This run uses the ASAP7 PDK with modified .lib files. The gates' delay, capacitance and power values were changed, so the results differ from those of the original ASAP7. The other PDK files (.lef, .gds, wire RC) are unchanged.

===== src/rtl/uart_pkg.sv =====
// Shared UART definitions: parity modes, TX/RX state encodings and the parity helper.
package uart_pkg;

   localparam logic [1:0] PAR_NONE = 2'd0;
   localparam logic [1:0] PAR_EVEN = 2'd1;
   localparam logic [1:0] PAR_ODD  = 2'd2;

   typedef enum logic [2:0] {TX_IDLE, TX_START, TX_DATA, TX_PARITY, TX_STOP} tx_state_e;
   typedef enum logic [2:0] {RX_IDLE, RX_START, RX_DATA, RX_PARITY, RX_STOP} rx_state_e;

   // Data is zero-extended to 9 bits by the caller, so extra bits never disturb the XOR.
   function automatic logic parity_calc(input logic [8:0] data, input logic [1:0] mode);
      logic p;
      p = ^data;
      if (mode == PAR_EVEN) return p;
      else if (mode == PAR_ODD) return ~p;
      else return 1'b0;
   endfunction

endpackage


===== src/rtl/uart_baud_gen.sv =====
// Oversample tick generator: one tick every i_div+1 clocks, restartable by i_clr.
module uart_baud_gen #(
   parameter int G_DIV_WIDTH = 16
) (
   input  logic                   i_clk,
   input  logic                   i_rst,
   input  logic                   i_clr,
   input  logic [G_DIV_WIDTH-1:0] i_div,
   output logic                   o_tick
);

   logic [G_DIV_WIDTH-1:0] cnt_q;
   logic [G_DIV_WIDTH-1:0] cnt_d;

   // i_div is only looked at on a reload, so a new divisor never cuts a count short.
   always_comb begin
      cnt_d = cnt_q - G_DIV_WIDTH'(1);
      if (i_clr || (cnt_q == '0)) cnt_d = i_div;
   end

   always_ff @(posedge i_clk) begin
      if (i_rst) cnt_q <= '0;
      else       cnt_q <= cnt_d;
   end

   assign o_tick = (cnt_q == '0) && !i_clr;

endmodule


===== src/rtl/uart_core.sv =====
// Full-duplex UART: independent TX and RX state machines, each paced by its own tick generator.
module uart_core
   import uart_pkg::*;
#(
   parameter int G_OVERSAMPLE  = 16,
   parameter int G_DIV_WIDTH   = 16,
   parameter int G_WORD_WIDTH  = 8,
   parameter int G_PARITY_MODE = 1,
   parameter int G_STOP_BITS   = 1
) (
   input  logic                    i_clk,
   input  logic                    i_rst,
   input  logic [G_DIV_WIDTH-1:0]  i_div,
   input  logic                    i_tx_valid,
   output logic                    o_tx_ready,
   input  logic [G_WORD_WIDTH-1:0] i_tx_data,
   output logic                    o_tx,
   output logic                    o_tx_busy,
   input  logic                    i_rx,
   output logic                    o_rx_valid,
   output logic [G_WORD_WIDTH-1:0] o_rx_data,
   output logic                    o_rx_parity_err,
   output logic                    o_rx_frame_err,
   output logic                    o_rx_break,
   output logic                    o_rx_busy
);

   localparam logic [4:0] OS_LAST   = 5'(G_OVERSAMPLE - 1);
   localparam logic [4:0] HALF_LAST = 5'(G_OVERSAMPLE / 2 - 1);
   localparam logic [3:0] BIT_LAST  = 4'(G_WORD_WIDTH - 1);
   localparam logic [3:0] STOP_LAST = 4'(G_STOP_BITS - 1);
   localparam logic [1:0] PMODE     = 2'(G_PARITY_MODE);
   localparam bit         PAR_EN    = (G_PARITY_MODE != 0);

   tx_state_e                 tx_state_q;
   logic                      tx_q, tx_ready_q, tx_busy_q, tx_par_q;
   logic [4:0]                tx_os_q;
   logic [3:0]                tx_bit_q;
   logic [G_WORD_WIDTH-1:0]   tx_shift_q;
   logic                      tx_hs, tx_tick;

   rx_state_e                 rx_state_q;
   logic                      rx_meta_q, rx_sync_q, rx_par_q;
   logic                      rx_valid_q, rx_perr_q, rx_ferr_q, rx_brk_q, rx_busy_q;
   logic [4:0]                rx_os_q;
   logic [3:0]                rx_bit_q;
   logic [G_WORD_WIDTH-1:0]   rx_shift_q, rx_data_q;
   logic                      rx_clr, rx_tick, rx_s;

   // TX handshake: a word is taken on any cycle where i_tx_valid and o_tx_ready are both high.
   assign tx_hs  = i_tx_valid && tx_ready_q;
   assign rx_s   = rx_sync_q;
   assign rx_clr = (rx_state_q == RX_IDLE) && !rx_s;

   uart_baud_gen #(.G_DIV_WIDTH(G_DIV_WIDTH)) u_tx_baud (
      .i_clk(i_clk), .i_rst(i_rst), .i_clr(tx_hs), .i_div(i_div), .o_tick(tx_tick));

   uart_baud_gen #(.G_DIV_WIDTH(G_DIV_WIDTH)) u_rx_baud (
      .i_clk(i_clk), .i_rst(i_rst), .i_clr(rx_clr), .i_div(i_div), .o_tick(rx_tick));

   always_ff @(posedge i_clk) begin
      if (i_rst) begin
         tx_state_q <= TX_IDLE;
         tx_q       <= 1'b1;
         tx_ready_q <= 1'b1;
         tx_busy_q  <= 1'b0;
         tx_par_q   <= 1'b0;
         tx_os_q    <= '0;
         tx_bit_q   <= '0;
         tx_shift_q <= '0;
      end else if (tx_state_q == TX_IDLE) begin
         if (tx_hs) begin
            tx_state_q <= TX_START;
            tx_q       <= 1'b0;
            tx_ready_q <= 1'b0;
            tx_busy_q  <= 1'b1;
            tx_shift_q <= i_tx_data;
            tx_par_q   <= parity_calc(9'(i_tx_data), PMODE);
            tx_os_q    <= '0;
            tx_bit_q   <= '0;
         end
      end else if (tx_tick) begin
         if (tx_os_q != OS_LAST) begin
            tx_os_q <= tx_os_q + 5'd1;
         end else begin
            tx_os_q <= '0;
            case (tx_state_q)
               TX_START: begin
                  tx_state_q <= TX_DATA;
                  tx_q       <= tx_shift_q[0];
                  tx_shift_q <= tx_shift_q >> 1;
               end
               TX_DATA: begin
                  if (tx_bit_q == BIT_LAST) begin
                     tx_bit_q <= '0;
                     if (PAR_EN) begin
                        tx_state_q <= TX_PARITY;
                        tx_q       <= tx_par_q;
                     end else begin
                        tx_state_q <= TX_STOP;
                        tx_q       <= 1'b1;
                     end
                  end else begin
                     tx_bit_q   <= tx_bit_q + 4'd1;
                     tx_q       <= tx_shift_q[0];
                     tx_shift_q <= tx_shift_q >> 1;
                  end
               end
               TX_PARITY: begin
                  tx_state_q <= TX_STOP;
                  tx_q       <= 1'b1;
               end
               TX_STOP: begin
                  if (tx_bit_q == STOP_LAST) begin
                     tx_state_q <= TX_IDLE;
                     tx_ready_q <= 1'b1;
                     tx_busy_q  <= 1'b0;
                  end else begin
                     tx_bit_q <= tx_bit_q + 4'd1;
                  end
               end
               default: tx_state_q <= TX_IDLE;
            endcase
         end
      end
   end

   always_ff @(posedge i_clk) begin
      if (i_rst) begin
         rx_meta_q  <= 1'b1;
         rx_sync_q  <= 1'b1;
         rx_state_q <= RX_IDLE;
         rx_par_q   <= 1'b0;
         rx_valid_q <= 1'b0;
         rx_perr_q  <= 1'b0;
         rx_ferr_q  <= 1'b0;
         rx_brk_q   <= 1'b0;
         rx_busy_q  <= 1'b0;
         rx_os_q    <= '0;
         rx_bit_q   <= '0;
         rx_shift_q <= '0;
         rx_data_q  <= '0;
      end else begin
         rx_meta_q  <= i_rx;
         rx_sync_q  <= rx_meta_q;
         rx_valid_q <= 1'b0;
         if (rx_state_q == RX_IDLE) begin
            if (!rx_s) begin
               rx_state_q <= RX_START;
               rx_os_q    <= '0;
               rx_par_q   <= 1'b0;
            end
         end else if (rx_tick) begin
            if (rx_state_q == RX_START) begin
               // Half a bit in: still low means a real start bit, otherwise a glitch.
               if (rx_os_q == HALF_LAST) begin
                  rx_os_q  <= '0;
                  rx_bit_q <= '0;
                  if (!rx_s) begin
                     rx_state_q <= RX_DATA;
                     rx_busy_q  <= 1'b1;
                  end else begin
                     rx_state_q <= RX_IDLE;
                  end
               end else begin
                  rx_os_q <= rx_os_q + 5'd1;
               end
            end else if (rx_os_q != OS_LAST) begin
               rx_os_q <= rx_os_q + 5'd1;
            end else begin
               rx_os_q <= '0;
               case (rx_state_q)
                  RX_DATA: begin
                     rx_shift_q <= {rx_s, rx_shift_q[G_WORD_WIDTH-1:1]};
                     if (rx_bit_q == BIT_LAST) rx_state_q <= PAR_EN ? RX_PARITY : RX_STOP;
                     else                      rx_bit_q   <= rx_bit_q + 4'd1;
                  end
                  RX_PARITY: begin
                     rx_par_q   <= rx_s;
                     rx_state_q <= RX_STOP;
                  end
                  RX_STOP: begin
                     rx_valid_q <= 1'b1;
                     rx_data_q  <= rx_shift_q;
                     rx_perr_q  <= PAR_EN && (rx_par_q != parity_calc(9'(rx_shift_q), PMODE));
                     rx_ferr_q  <= !rx_s;
                     rx_brk_q   <= !rx_s && (rx_shift_q == '0) && !rx_par_q;
                     rx_busy_q  <= 1'b0;
                     rx_state_q <= RX_IDLE;
                  end
                  default: rx_state_q <= RX_IDLE;
               endcase
            end
         end
      end
   end

   assign o_tx            = tx_q;
   assign o_tx_ready      = tx_ready_q;
   assign o_tx_busy       = tx_busy_q;
   assign o_rx_valid      = rx_valid_q;
   assign o_rx_data       = rx_data_q;
   assign o_rx_parity_err = rx_perr_q;
   assign o_rx_frame_err  = rx_ferr_q;
   assign o_rx_break      = rx_brk_q;
   assign o_rx_busy       = rx_busy_q;

endmodule

===== config.mk =====
export PLATFORM = asap7
export DESIGN_NAME = uart_core
export DESIGN_NICKNAME = d
export VERILOG_FILES = /design/src/rtl/uart_pkg.sv /design/src/rtl/uart_baud_gen.sv /design/src/rtl/uart_core.sv
export SDC_FILE = /design/constraint.sdc
export NUM_CORES = 1
export LEC_CHECK = 0
export BUFFER_PORTS_ARGS = -buffer_cell BUFx2_ASAP7_75t_R
export CORE_UTILIZATION = 50
export CORNER = TC
export DETAILED_ROUTE_END_ITERATION = 7
export PLACE_DENSITY_LB_ADDON = 0.25
export SETUP_SLACK_MARGIN = 15.0
export SYNTH_ARGS = -nofsm -noshare
export SYNTH_HDL_FRONTEND = slang
export SYNTH_HIERARCHICAL = 1
export SYNTH_MINIMUM_KEEP_SIZE = 0
export SYNTH_SLANG_ARGS = --single-unit
export TC_NLDM_LIB_FILES = /design/modified/asap7sc7p5t_AO_RVT_TT_nldm_211120.lib /design/modified/asap7sc7p5t_INVBUF_RVT_TT_nldm_220122.lib /design/modified/asap7sc7p5t_OA_RVT_TT_nldm_211120.lib /design/modified/asap7sc7p5t_SIMPLE_RVT_TT_nldm_211120.lib /design/modified/asap7sc7p5t_SEQ_RVT_TT_nldm_220123.lib

===== constraint.sdc =====
# times in ps, capacitances in fF
create_clock -name i_clk -period 1460 [get_ports i_clk]
set_input_delay 73 -clock i_clk [delete_from_list [all_inputs] [get_ports i_clk]]
set_output_delay 73 -clock i_clk [all_outputs]
set_load 5 [all_outputs]

===== asap7_excerpts/config.mk =====
# From asap7/config.mk (excerpt)
# A value set with ?= is a default, which the design's own settings replace.
export DONT_USE_CELLS          = *x1p*_ASAP7* *xp*_ASAP7*
export DONT_USE_CELLS          += SDF* ICG*
export PLACE_DENSITY ?= 0.60
export MIN_ROUTING_LAYER       ?= M2
export MIN_CLK_ROUTING_LAYER   ?= M4
export MAX_ROUTING_LAYER       ?= M7

===== asap7_excerpts/tech.lef =====
# From asap7/lef/asap7_tech_1x_201209.lef (excerpt)
LAYER M1
  TYPE ROUTING ;
  DIRECTION VERTICAL ;
  PITCH 0.036 ;
  WIDTH 0.018 ;
END M1
LAYER M2
  TYPE ROUTING ;
  DIRECTION HORIZONTAL ;
  WIDTH 0.018 ;
  PITCH 0.045 0.036 ;
END M2
LAYER M3
  TYPE ROUTING ;
  DIRECTION VERTICAL ;
  PITCH 0.036 ;
  WIDTH 0.018 ;
END M3
LAYER M4
  TYPE ROUTING ;
  DIRECTION HORIZONTAL ;
  PITCH 0.048 ;
  WIDTH 0.024 ;
END M4
LAYER M5
  TYPE ROUTING ;
  DIRECTION VERTICAL ;
  PITCH 0.048 ;
  WIDTH 0.024 ;
END M5
LAYER M6
  TYPE ROUTING ;
  DIRECTION HORIZONTAL ;
  PITCH 0.064 ;
  WIDTH 0.032 ;
END M6
LAYER M7
  TYPE ROUTING ;
  DIRECTION VERTICAL ;
  PITCH 0.064 ;
  WIDTH 0.032 ;
  TYPE ROUTING ;
  DIRECTION VERTICAL ;
END M7
# From asap7/lef/asap7sc7p5t_28_R_1x_220121a.lef (excerpt)
SITE asap7sc7p5t
  CLASS CORE ;
  SIZE 0.054 BY 0.270 ;
END asap7sc7p5t

===== asap7_excerpts/setRC.tcl =====
# From asap7/setRC.tcl (excerpt)
# kohm/um and fF/um, for estimates until the routed wires are extracted.
set_layer_rc -layer M2 -resistance 4.62311E-02 -capacitance 1.84542E-01
set_layer_rc -layer M3 -resistance 3.63251E-02 -capacitance 1.53955E-01
set_layer_rc -layer M4 -resistance 2.03083E-02 -capacitance 1.89434E-01
set_layer_rc -layer M5 -resistance 1.93005E-02 -capacitance 1.71593E-01
set_layer_rc -layer M6 -resistance 1.18619E-02 -capacitance 1.76146E-01
set_layer_rc -layer M7 -resistance 1.25311E-02 -capacitance 1.47030E-01
set_wire_rc -signal -resistance 3.23151E-02 -capacitance 1.73323E-01
set_wire_rc -clock -resistance 5.13971E-02 -capacitance 1.44549E-01

===== asap7_excerpts/modified/cells.lib =====
/* Modified .lib (not the original ASAP7 values) */
/* An excerpt, not the whole library; the values are the modified ones that the flow read. It holds,
   for a selection of cell families, the type with the most total area after synthesis of the first
   run. It also covers part of the worst setup path after layout of the first run. Delay tables are
   given for some arcs of that path, cut to the rows and columns near its slews and loads. Of an
   arc's conditions, only those that set its delay on the path are kept. The other tables are
   samples, cut to their first index points. All files have the units and conditions of the first.
   Other cells, attributes and tables are omitted. */
/* /design/modified/asap7sc7p5t_AO_RVT_TT_nldm_211120.lib (modified) */
library (asap7sc7p5t_AO_RVT_TT_nldm_211120) {
  delay_model : table_lookup;
  capacitive_load_unit (1,ff);
  leakage_power_unit : "1pW";
  time_unit : "1ps";
  voltage_unit : "1V";
  input_threshold_pct_fall : 50;
  input_threshold_pct_rise : 50;
  nom_voltage : 0.7;
  output_threshold_pct_fall : 50;
  output_threshold_pct_rise : 50;
  slew_lower_threshold_pct_fall : 10;
  slew_lower_threshold_pct_rise : 10;
  slew_upper_threshold_pct_fall : 90;
  slew_upper_threshold_pct_rise : 90;
  lu_table_template (delay_template_7x7_x1) {
    variable_1 : input_net_transition;
    variable_2 : total_output_net_capacitance;
  }
  cell (AO21x1_ASAP7_75t_R) {
    area : 0.08748;
    leakage_power () {
      value : 88.5731;
    }
    pin (Y) {
      direction : output;
      function : "(A1 * A2) + (B)";
      timing () {
        related_pin : "A1";
        timing_sense : positive_unate;
        timing_type : combinational;
        cell_rise (delay_template_7x7_x1) {
          index_1 ("5, 10, 20");
          index_2 ("0.72, 1.44, 2.88");
          values ( \
            "24.233, 28.9894, 37.6321", \
            "25.8432, 30.5973, 39.2321", \
            "28.801, 33.5601, 42.2124" \
          );
        }
      }
    }
    pin (A1) {
      direction : input;
      capacitance : 0.556025;
    }
    pin (A2) {
      direction : input;
      capacitance : 0.57002;
    }
    pin (B) {
      direction : input;
      capacitance : 0.570737;
    }
  }
}
/* /design/modified/asap7sc7p5t_INVBUF_RVT_TT_nldm_220122.lib (modified) */
library (asap7sc7p5t_INVBUF_RVT_TT_nldm_211120) {
  lu_table_template (delay_template_7x7_x1) {
    variable_1 : input_net_transition;
    variable_2 : total_output_net_capacitance;
  }
  cell (BUFx2_ASAP7_75t_R) {
    area : 0.0729;
    leakage_power () {
      value : 166.44;
    }
    pin (Y) {
      direction : output;
      function : "A";
      timing () {
        related_pin : "A";
        timing_sense : positive_unate;
        timing_type : combinational;
        cell_rise (delay_template_7x7_x1) {
          index_1 ("5, 10, 20");
          index_2 ("1.44, 2.88, 5.76");
          values ( \
            "27.2512, 32.5866, 42.201", \
            "30.1117, 35.335, 45.1256", \
            "35.3102, 40.5689, 50.1408" \
          );
        }
      }
    }
    pin (A) {
      direction : input;
      capacitance : 0.705248;
    }
  }
  cell (INVx1_ASAP7_75t_R) {
    area : 0.04374;
    leakage_power () {
      value : 35.8112;
    }
    pin (Y) {
      direction : output;
      function : "!A";
      timing () {
        related_pin : "A";
        timing_sense : negative_unate;
        timing_type : combinational;
        cell_rise (delay_template_7x7_x1) {
          index_1 ("5, 10, 20");
          index_2 ("0.72, 1.44");
          values ( \
            "7.11436, 10.1365", \
            "8.96034, 11.9644", \
            "11.941, 15.7267" \
          );
        }
      }
    }
    pin (A) {
      direction : input;
      capacitance : 0.626127;
    }
  }
}
/* /design/modified/asap7sc7p5t_OA_RVT_TT_nldm_211120.lib (modified) */
library (asap7sc7p5t_OA_RVT_TT_nldm_211120) {
  lu_table_template (delay_template_7x7_x1) {
    variable_1 : input_net_transition;
    variable_2 : total_output_net_capacitance;
  }
  cell (OA211x2_ASAP7_75t_R) {
    area : 0.11664;
    leakage_power () {
      value : 96.6521;
    }
    pin (Y) {
      direction : output;
      function : "(A1 * B * C) + (A2 * B * C)";
      timing () {
        related_pin : "B";
        timing_sense : positive_unate;
        timing_type : combinational;
        when : "(A1 * A2 * C)";
        cell_fall (delay_template_7x7_x1) {
          index_1 ("10, 20, 40");
          index_2 ("1.44, 2.88, 5.76");
          values ( \
            "61.1468, 67.8576, 78.4654", \
            "66.6254, 73.3039, 83.9835", \
            "79.2281, 85.8183, 96.5825" \
          );
        }
      }
    }
    pin (A1) {
      direction : input;
      capacitance : 0.58571;
    }
    pin (A2) {
      direction : input;
      capacitance : 0.62029;
    }
    pin (B) {
      direction : input;
      capacitance : 0.472574;
    }
    pin (C) {
      direction : input;
      capacitance : 0.485345;
    }
  }
}
/* /design/modified/asap7sc7p5t_SIMPLE_RVT_TT_nldm_211120.lib (modified) */
library (asap7sc7p5t_SIMPLE_RVT_TT_nldm_211120) {
  lu_table_template (delay_template_7x7_x1) {
    variable_1 : input_net_transition;
    variable_2 : total_output_net_capacitance;
  }
  power_lut_template (power_template_7x7_x1) {
    variable_1 : input_transition_time;
    variable_2 : total_output_net_capacitance;
  }
  cell (AND3x1_ASAP7_75t_R) {
    area : 0.08748;
    leakage_power () {
      value : 59.4484;
    }
    pin (Y) {
      direction : output;
      function : "(A * B * C)";
      timing () {
        related_pin : "B";
        timing_sense : positive_unate;
        timing_type : combinational;
        cell_rise (delay_template_7x7_x1) {
          index_1 ("20, 40");
          index_2 ("5.76, 11.52");
          values ( \
            "86.5245, 127.468", \
            "94.0255, 134.985" \
          );
        }
      }
    }
    pin (A) {
      direction : input;
      capacitance : 0.57796;
    }
    pin (B) {
      direction : input;
      capacitance : 0.541955;
    }
    pin (C) {
      direction : input;
      capacitance : 0.541244;
    }
  }
  cell (NAND2x1_ASAP7_75t_R) {
    area : 0.08748;
    leakage_power () {
      value : 71.1637;
    }
    pin (Y) {
      direction : output;
      function : "(!A) + (!B)";
      timing () {
        related_pin : "B";
        timing_sense : negative_unate;
        timing_type : combinational;
        cell_fall (delay_template_7x7_x1) {
          index_1 ("40, 80, 160");
          index_2 ("0.72, 1.44, 2.88");
          values ( \
            "18.7104, 24.5038, 33.5923", \
            "23.1726, 31.0125, 43.5296", \
            "27.9418, 38.5999, 55.7745" \
          );
        }
      }
      internal_power () {
        related_pin : "B";
        rise_power (power_template_7x7_x1) {
          index_1 ("5, 10");
          index_2 ("0.72, 1.44");
          values ( \
            "0.31411, 0.326605", \
            "0.301753, 0.311542" \
          );
        }
      }
    }
    pin (A) {
      direction : input;
      capacitance : 1.0991;
    }
    pin (B) {
      direction : input;
      capacitance : 1.09927;
    }
  }
  cell (NOR2x1_ASAP7_75t_R) {
    area : 0.08748;
    leakage_power () {
      value : 69.7534;
    }
    pin (Y) {
      direction : output;
      function : "(!A * !B)";
      timing () {
        related_pin : "A";
        timing_sense : negative_unate;
        timing_type : combinational;
        cell_rise (delay_template_7x7_x1) {
          index_1 ("5, 10, 20");
          index_2 ("0.72, 1.44");
          values ( \
            "16.4282, 21.3944", \
            "19.0897, 24.0951", \
            "23.3154, 28.8851" \
          );
        }
      }
    }
    pin (A) {
      direction : input;
      capacitance : 1.21165;
    }
    pin (B) {
      direction : input;
      capacitance : 1.23079;
    }
  }
  cell (OR3x1_ASAP7_75t_R) {
    area : 0.08748;
    leakage_power () {
      value : 92.8593;
    }
    pin (Y) {
      direction : output;
      function : "(A) + (B) + (C)";
      timing () {
        related_pin : "A";
        timing_sense : positive_unate;
        timing_type : combinational;
        cell_rise (delay_template_7x7_x1) {
          index_1 ("5, 10, 20");
          index_2 ("0.72, 1.44");
          values ( \
            "19.4249, 23.8929", \
            "21.8714, 26.331", \
            "26.0689, 30.5393" \
          );
        }
      }
    }
    pin (A) {
      direction : input;
      capacitance : 0.733471;
    }
    pin (B) {
      direction : input;
      capacitance : 0.685797;
    }
    pin (C) {
      direction : input;
      capacitance : 0.686152;
    }
  }
  cell (XNOR2x2_ASAP7_75t_R) {
    area : 0.16038;
    leakage_power () {
      value : 130.095;
    }
    pin (Y) {
      direction : output;
      function : "(A * B) + (!A * !B)";
      timing () {
        related_pin : "A";
        timing_sense : positive_unate;
        timing_type : combinational;
        when : "B";
        cell_rise (delay_template_7x7_x1) {
          index_1 ("5, 10");
          index_2 ("1.44, 2.88");
          values ( \
            "23.9082, 27.943", \
            "25.1688, 29.2031" \
          );
        }
      }
      internal_power () {
        related_pin : "B";
        when : "!A";
        rise_power (power_template_7x7_x1) {
          index_1 ("5, 10, 20");
          index_2 ("1.44, 2.88, 5.76");
          values ( \
            "0.641495, 0.651763, 0.661853", \
            "0.636309, 0.646151, 0.655871", \
            "0.628672, 0.638514, 0.648787" \
          );
        }
      }
    }
    pin (A) {
      direction : input;
      capacitance : 1.14773;
    }
    pin (B) {
      direction : input;
      capacitance : 1.10961;
    }
  }
}
/* /design/modified/asap7sc7p5t_SEQ_RVT_TT_nldm_220123.lib (modified) */
library (asap7sc7p5t_SEQ_RVT_TT_nldm_220123) {
  lu_table_template (delay_template_7x7) {
    variable_1 : input_net_transition;
    variable_2 : total_output_net_capacitance;
  }
  power_lut_template (passive_power_template_7x1) {
    variable_1 : input_transition_time;
  }
  cell (DFFHQNx1_ASAP7_75t_R) {
    area : 0.2916;
    leakage_power () {
      value : 218.25;
    }
    pin (QN) {
      direction : output;
      function : "IQN";
      timing () {
        related_pin : "CLK";
        timing_sense : non_unate;
        timing_type : rising_edge;
        cell_rise (delay_template_7x7) {
          index_1 ("40, 80");
          index_2 ("1.44, 2.88, 5.76");
          values ( \
            "61.5309, 69.3943, 82.5639", \
            "68.8846, 76.7529, 89.9268" \
          );
        }
      }
    }
    pin (CLK) {
      direction : input;
      capacitance : 0.455747;
      internal_power () {
        when : "(!D * !QN)";
        fall_power (passive_power_template_7x1) {
          index_1 ("5, 10, 20");
          values ( \
            "1.00995, 1.00391, 0.993531" \
          );
        }
      }
    }
    pin (D) {
      direction : input;
      capacitance : 0.536469;
    }
    ff (IQN,IQNN) {
      clocked_on : "CLK";
      next_state : "!D";
    }
  }
}

(results with the modified .lib)
# ---- The excerpt's cells in the synthesized netlist of the first run
# lib_cell n area_um2
set synth_cell_usage {}
lappend synth_cell_usage {DFFHQNx1 92 26.827}
lappend synth_cell_usage {XNOR2x2 29 4.651}
lappend synth_cell_usage {NAND2x1 51 4.461}
lappend synth_cell_usage {AO21x1 47 4.112}
lappend synth_cell_usage {AND3x1 35 3.062}
lappend synth_cell_usage {OA211x2 23 2.683}
lappend synth_cell_usage {INVx1 56 2.449}
lappend synth_cell_usage {NOR2x1 28 2.449}
lappend synth_cell_usage {OR3x1 17 1.487}
lappend synth_cell_usage {BUFx2 11 0.802}
lappend synth_cell_usage {{other types (32)} 182 22.132}
lappend synth_cell_usage {total 571 75.116}

# ---- Worst setup path after layout of the first run, arc by arc
# Loads are pin plus wire capacitance. Wire resistance can move a delay away from a plain table lookup.
dict set report layout_launch {
  path_kind {register -> register}
  launch_clock_arrival_ps 114.5
}
# lib_cell pins edges wire_delay_in_ps input_transition_ps load_cap_fF cell_delay_ps out_arrival_ps
set layout_arcs {}
lappend layout_arcs {DFFHQNx1 {CLK -> QN} {rise -> rise} 0.0 41.4 4.26 75.8 190.4}
lappend layout_arcs {AND4x2 {B -> Y} {rise -> rise} 0.2 49.5 6.94 105.5 296.1}
lappend layout_arcs {AND3x2 {B -> Y} {rise -> rise} 1.1 75.7 1.87 77.4 374.7}
lappend layout_arcs {AND3x1 {B -> Y} {rise -> rise} 0.1 31.6 6.22 93.5 468.2}
lappend layout_arcs {AND2x4 {A -> Y} {rise -> rise} 1.3 110.6 6.97 70.5 540.0}
lappend layout_arcs {AND3x1 {A -> Y} {rise -> rise} 0.4 40.2 7.69 108.6 648.9}
lappend layout_arcs {NAND2x1 {B -> Y} {rise -> fall} 0.7 134.4 0.62 25.0 674.6}
lappend layout_arcs {OA211x2 {B -> Y} {fall -> fall} 0.1 36.9 0.67 73.7 748.4}
dict set report layout_path_end {
  arrival_ps 748.4
  required_time_ps 1572.1
  path_slack_ps 823.7
}

(results with the modified .lib)
==> impl_metrics.toml, run 1 <==
[die]
die_w_microns = 14.26
initial_core_util_pct = 50.66
dieArea_sq_um = 203.2
core-area_sq_um = 148.3
fp.dieH_microns = 14.26
io_pins = 44
fp-row-count = 45

[run_status]
run_status = "finished clean"

[drt]
wl_m4_microns = 73
antenna_left = 0
vias_per_cell = 7.245
drt-pass1-iter-count = 4
wire_per_inst_microns = 1.813
wl_m2_microns = 522
first_iter_violations = 101
wl_m3_microns = 641
drcViolationCount = 0
via_count = 5064
routed_wl_microns = 1267

[synth]
syn_area_sq_um = 75.12
syn_inst = 571
syn_nets = 599
ys_async_sr_fraction_pct = 0
synth_warnings = 34
syn-mean-instance-area_sq_um = 0.1316
yosysSeqAreaShare_pct = 35.71
synthFlopType = "DFFHQNx1"
ys_ff_latch = 92
yosysUniqueCellTypes = 42

[setup_path]
crit_top_cell = "AND3x1"
critPathSlowestCell = "AND3x1"
critical_path_class = "reg2reg"
startpoint_type = "flip-flop"
crit_chain = "AND4x2 -> AND3x2 -> AND3x1 -> AND2x4 -> AND3x1 -> NAND2x1 -> OA211x2"
required_ps = 1572
max_stage_delay_ps = 109
reg2reg_slack_ps = 824
worst-path-max-fanout = 8
cp-end-kind = "flip-flop"
rr_worst_depth = 7
crit_arrival_ps = 748

[timing]
fmaxAchievable_ghz = 1.572
finClkSkew_ps = 7.656
fin_crit_sh_pct = 43.58
finalHoldViolCount = 0
slew_viol_final = 0
worst_slew_pin_slew_ps = 165.0
fin_tns_setup_ps = 0
rsz0062_at_grt = "no"
slew_headroom_pct = 48.45
setup_viol = 0
period_needed_ps = 636.3

[clocking]
cts_setup_buffers = 0
clk_pin_slew_ps = 43
cts_sinks = 92
cts-root-buf = "BUFx4"
clockBufferDepth = 2
cts_buffers = 9
htreeDepth = 3
insertion_delay_ps = 116
cts_tree = "done"

[place]
hpwl_microns = 937.1
port_buffers = 43
gp_routability_congestion = 0.5727

[power]
peakVddDrop_v = 0.001815
leakage_nw = 57.56
power.density_mw_per_mm2 = 4901

[global_route]
grt_pass1_vias = 4758
grt_pass1_wl_microns = 2099
grt-ovfl-total = 0
grt_max_degree = 45
grt_use_total_pct = 7.636

[cells_and_area]
multiInputGateArea_sq_um = 43.14
antennaDiodeCount = 0
drive_gt1_share_pct = 31.86
finish.utilization_pct = 54.38
syn_to_final_growth_pct = 7.337
seq_area_sq_um = 26.83
finalNetCount = 632
fillCellCount = 792

[worst_hold_path]
hold_class = "in2reg"
holdPathStages = 3

[job]
maxCapViolations = 0
## synth_stat cells (13+ instances only)
library cell / n / area [sq um]
AO21x1: 47 / 4.112
AND3x1: 35 / 3.062
OA211x2: 23 / 2.683
NAND2x1: 51 / 4.461
OA21x2: 17 / 1.735
AND2x2: 13 / 1.137
OR3x1: 17 / 1.487
XNOR2x2: 29 / 4.651
INVx1: 56 / 2.449
DFFHQNx1: 92 / 26.83
AND4x1: 22 / 2.245
NOR2x1: 28 / 2.449
AOI21x1: 26 / 3.033
## critical path, delay by kind of cell (launching register included)
kind | cells | cell delay (ps)
AND/OR/NAND/NOR | 6 | 481
flip-flops | 1 | 76
AO/OA/AOI/OAI | 1 | 74
## final timing paths
path	startpoint	to
worst max-delay path	u_rx_baud/cnt_q[0]	rx_shift_q[5]
worst min-delay path	i_div[0]	u_tx_baud/cnt_q[0]
worst max register to register	u_rx_baud/cnt_q[0]	rx_shift_q[5]
worst min register to register	rx_meta_q	rx_s
## metrics by stage
stage,instance area [sq um],total power (W),hold slack [ps],setup slack (ps),cells
finish,80.63,0.0003952,7.332,823.7,699
global route,80.63,0.0004043,1.699,806.0,699
CTS,80.55,0.0003956,3.381,828.2,698
detailed placement,78.46,0.0003331,51.73,835.9,680
global placement,78.46,0.0003321,51.63,846.1,680
floorplan,75.12,0.0003310,50.88,880.3,571
## final cells by class
| cell class | count | area share (%) |
|---|---|---|
| Clock buffer | 13 | 2.116 |
| Clock inverter | 3 | 0.3074 |
| Inverter | 56 | 3.038 |
| Multi-Input combinational cell | 396 | 53.51 |
| Sequential cell | 92 | 33.27 |
| Tap cell | 90 | 3.255 |
| Timing Repair Buffer | 49 | 4.503 |
## kinds of logic (layout without fill, tap and decap cells)
logic type	count (synthesis)	in the layout	share of synthesized area (%)
simple gates	213	213	28.34
compound gates	151	151	22.26
flops	92	92	35.71
buf+inv	83	121	6.852
xor+xnor	32	32	6.832
## registers in the layout, summed over array words and instances (netlist names)
register / flops
rx_par_q: 1
rx_os_q: 5
rx_bit_q: 4
o_tx_busy: 1
tx_bit_q: 4
o_rx_valid: 1
o_rx_frame_err: 1
o_tx: 1
o_rx_break: 1
rx_meta_q: 1
tx_par_q: 1
u_tx_baud/cnt_q: 16
tx_os_q: 5
tx_state_q: 3
o_rx_busy: 1
o_rx_parity_err: 1
u_rx_baud/cnt_q: 16
rx_s: 1
rx_shift_q: 8
rx_state_q: 3
tx_shift_q: 8
o_tx_ready: 1
o_rx_data: 8
## metal layers
metal  GRT usage [%]  share of wire (%)
M2             16.63                 41
M3             15.83                 51
M4             2.027                5.8
M5             2.531                2.3
M6                 0                  0
M7                 0                  0
## timing repair
action / 4_1_cts / 5_1_grt
hold endpoints to repair: 2 / 1
hold buffers: 2 / 1
setup endpoints to repair: 0 / 0
gates resized for setup: 0 / 0
## layout by cell type, fill, tap and decap left out, types with 4 or more instances in the layout
cell type   n
OR3x1      17
AND3x2      8
DFFHQNx1   92
INVx1      56
BUFx3       4
NAND2x1    51
AND4x1     22
AOI21x1    26
OA21x2     17
OA211x2    23
AND3x1     35
BUFx2      45
AND5x1      6
AND2x4      6
BUFx4       9
AO21x2      4
NOR2x1     28
OR5x1       4
XNOR2x2    29
AND4x2      4
OR2x2       7
AO32x1      5
AOI211x1    7
OAI21x1    12
AO21x1     47
AND2x2     13
## report_power, final
part / total (W) / switching (W) / internal, W / leakage, nW
Combinational: 0.000147 / 0.0000544 / 0.0000923 / 35.2
Sequential: 0.000181 / 0.0000141 / 0.000166 / 19.4
Clock: 0.0000679 / 0.0000257 / 0.0000421 / 2.92
No activity file was read; power rests on OpenSTA's default activity.
==> run 2, diff against run 1 <==
Clock period 1460 ps to 660 ps, I/O delays scaled along.
(results with the modified .lib)
==> run 2 against run 1 <==
Net effect: global-route usage increased by 0.24 points; clock power up 120%; largest power group unchanged; total power up 120%; worst setup slack worse by 760 ps; non-clock buffer count rose by 32; utilization grew 1.6 points; routed wire length rose by 2.8%; fmax up 6.5%; die area stayed put; worst hold slack improved by 0.64 ps; register-to-register slack worse by 760 ps; sequential power grew 120%.
==> impl_metrics.toml, run 2 (synthesis results as in run 1) <==
[power]
switchingPower_w = 0.0002112
leakage_nw = 60.46
power.density_mw_per_mm2 = 10670
p_comb_share_pct = 37.9
p_clk_share_pct = 17.0
intPower_w = 0.0006742
switching_share_pct = 23.85
seqPwrFrac_pct = 45.1
peakVddDrop_v = 0.003991

[clocking]
cts_sinks = 92
cts_buffers = 9
insertion_delay_ps = 116
clk_pin_slew_ps = 43
cts-root-buf = "BUFx4"
clockBufferDepth = 2
cts_tree = "done"
htreeDepth = 3

[timing]
finalHoldViolCount = 0
fin_tns_setup_ps = 0
worst_slew_pin_slew_ps = 223.0
setup_viol = 0
period_needed_ps = 597.3
fin_crit_sh_pct = 90.50
fmaxAchievable_ghz = 1.674
finClkSkew_ps = 8.288
hold_ws_ps = 7.967
slew_viol_final = 0
slew_headroom_pct = 30.31
rsz0062_at_grt = "no"

[drt]
drcViolationCount = 0
routed_wl_microns = 1303
antenna_left = 0
drt-pass1-iter-count = 4
wire_per_inst_microns = 1.782
vias_per_cell = 7.196
first_iter_violations = 139
via_count = 5260

[global_route]
grt_use_total_pct = 7.874
grt_pass1_vias = 4767
grt_max_degree = 35
grt_pass1_wl_microns = 2156
grt-ovfl-total = 0

[place]
port_buffers = 43
gp_routability_congestion = 0.5642
hpwl_microns = 946.1

[cells_and_area]
syn_to_final_growth_pct = 10.50
antennaDiodeCount = 0
most-common-layout-cells = "DFFHQNx1, BUFx2, INVx1"
largest_registers = "u_rx_baud/cnt_q: 16 flops, u_tx_baud/cnt_q: 16 flops"
finalNetCount = 664
layout_commonest_cell = "DFFHQNx1"
drive_gt1_share_pct = 35.26

[setup_path]
cp_num_cells = 7
rr_worst_depth = 7
cp-end-kind = "flip-flop"
required_ps = 770
startpoint_type = "flip-flop"
crit_chain = "AND4x1 -> AND3x2 -> AND3x1 -> AND2x4 -> AND3x1 -> NAND2x1 -> OA211x2"
critical_path_class = "reg2reg"
critPathSlowestCell = "AND3x1"
critPathTopFamily = "simple AND/OR/NAND/NOR gates"
worst-path-max-fanout = 8
path_buf_inv = 0
crit_arrival_ps = 708
crit_top_cell = "AND3x1"
max_stage_delay_ps = 107

[die]
initial_core_util_pct = 50.66
core-area_sq_um = 148.3
die_w_microns = 14.26
fp.dieH_microns = 14.26
io_pins = 44
dieArea_sq_um = 203.2
fp-row-count = 45

[worst_hold_path]
hold_class = "in2reg"
holdPathStages = 4

[run_status]
run_status = "finished clean"

[job]
maxCapViolations = 0
==> run 2: changes by cell type in the layout (fill, tap and decap cells not counted) <==
| cell | before | now |
|---|---|---|
| BUFx2 | 45 | 74 |
| BUFx3 | 4 | 7 |
==> run 2: routing by layer <==
layer	track usage [%]	wire length, microns
M3	15.44	641
M7	0	0
M6	0	0
M5	2.890	36
M2	17.84	538
M4	2.218	87
==> run 2: metrics by stage <==
stage | setup slack, ps | util, % | total power (W) | area [sq um] | cells
finish | 62.70 | 55.98 | 0.0008855 | 83.00 | 731
global route | 43.05 | 55.98 | 0.0009049 | 83.00 | 731
CTS | 65.90 | 55.98 | 0.0008872 | 83.00 | 731
detailed placement | 74.50 | 53.09 | 0.0007427 | 78.72 | 683
global placement | 80.95 | 53.09 | 0.0007406 | 78.72 | 683
floorplan | 80.27 | - | 0.0007321 | 75.12 | 571
==> run 2: what timing repair did <==
action	4_1_cts	5_1_grt
hold endpoints to repair	36	0
hold buffers	32	0
setup buffers	0	0
gates resized for setup	0	0
==> run 2: worst register-to-register path: stages, from the launching register on <==
cell and delay, ps:
DFFHQNx1 76, AND4x1 82, AND3x2 67, AND3x1 92, AND2x4 71, AND3x1 107
NAND2x1 25, OA211x2 73
==> run 2: worst paths after layout <==
| kind | from | to | slack, ps |
|---|---|---|---|
| max | u_rx_baud/cnt_q[6] | rx_shift_q[1] | 63 |
| min | i_div[11] | u_rx_baud/cnt_q[11] | 8 |
| max reg2reg | u_rx_baud/cnt_q[6] | rx_shift_q[1] | 63 |
| min reg2reg | rx_meta_q | rx_s | 51 |
==> run 2: cell type report <==
cell class / count / area, sq um
Clock buffer: 13 / 1.706
Clock inverter: 3 / 0.2479
Fill cell: 729 / 65.27
Inverter: 56 / 2.449
Multi-Input combinational cell: 396 / 43.14
Sequential cell: 92 / 26.83
Tap cell: 90 / 2.624
Timing Repair Buffer: 81 / 6.007
==> run 2: power groups by stage <==
stage	Clock [W]	Sequential, W	Combinational [W]
floorplan	0	0.000408	0.000325
global placement	0	0.000413	0.000328
detailed placement	0	0.000414	0.000329
CTS	0.000153	0.000399	0.000335
global route	0.000158	0.000401	0.000346
finish	0.000151	0.000399	0.000336
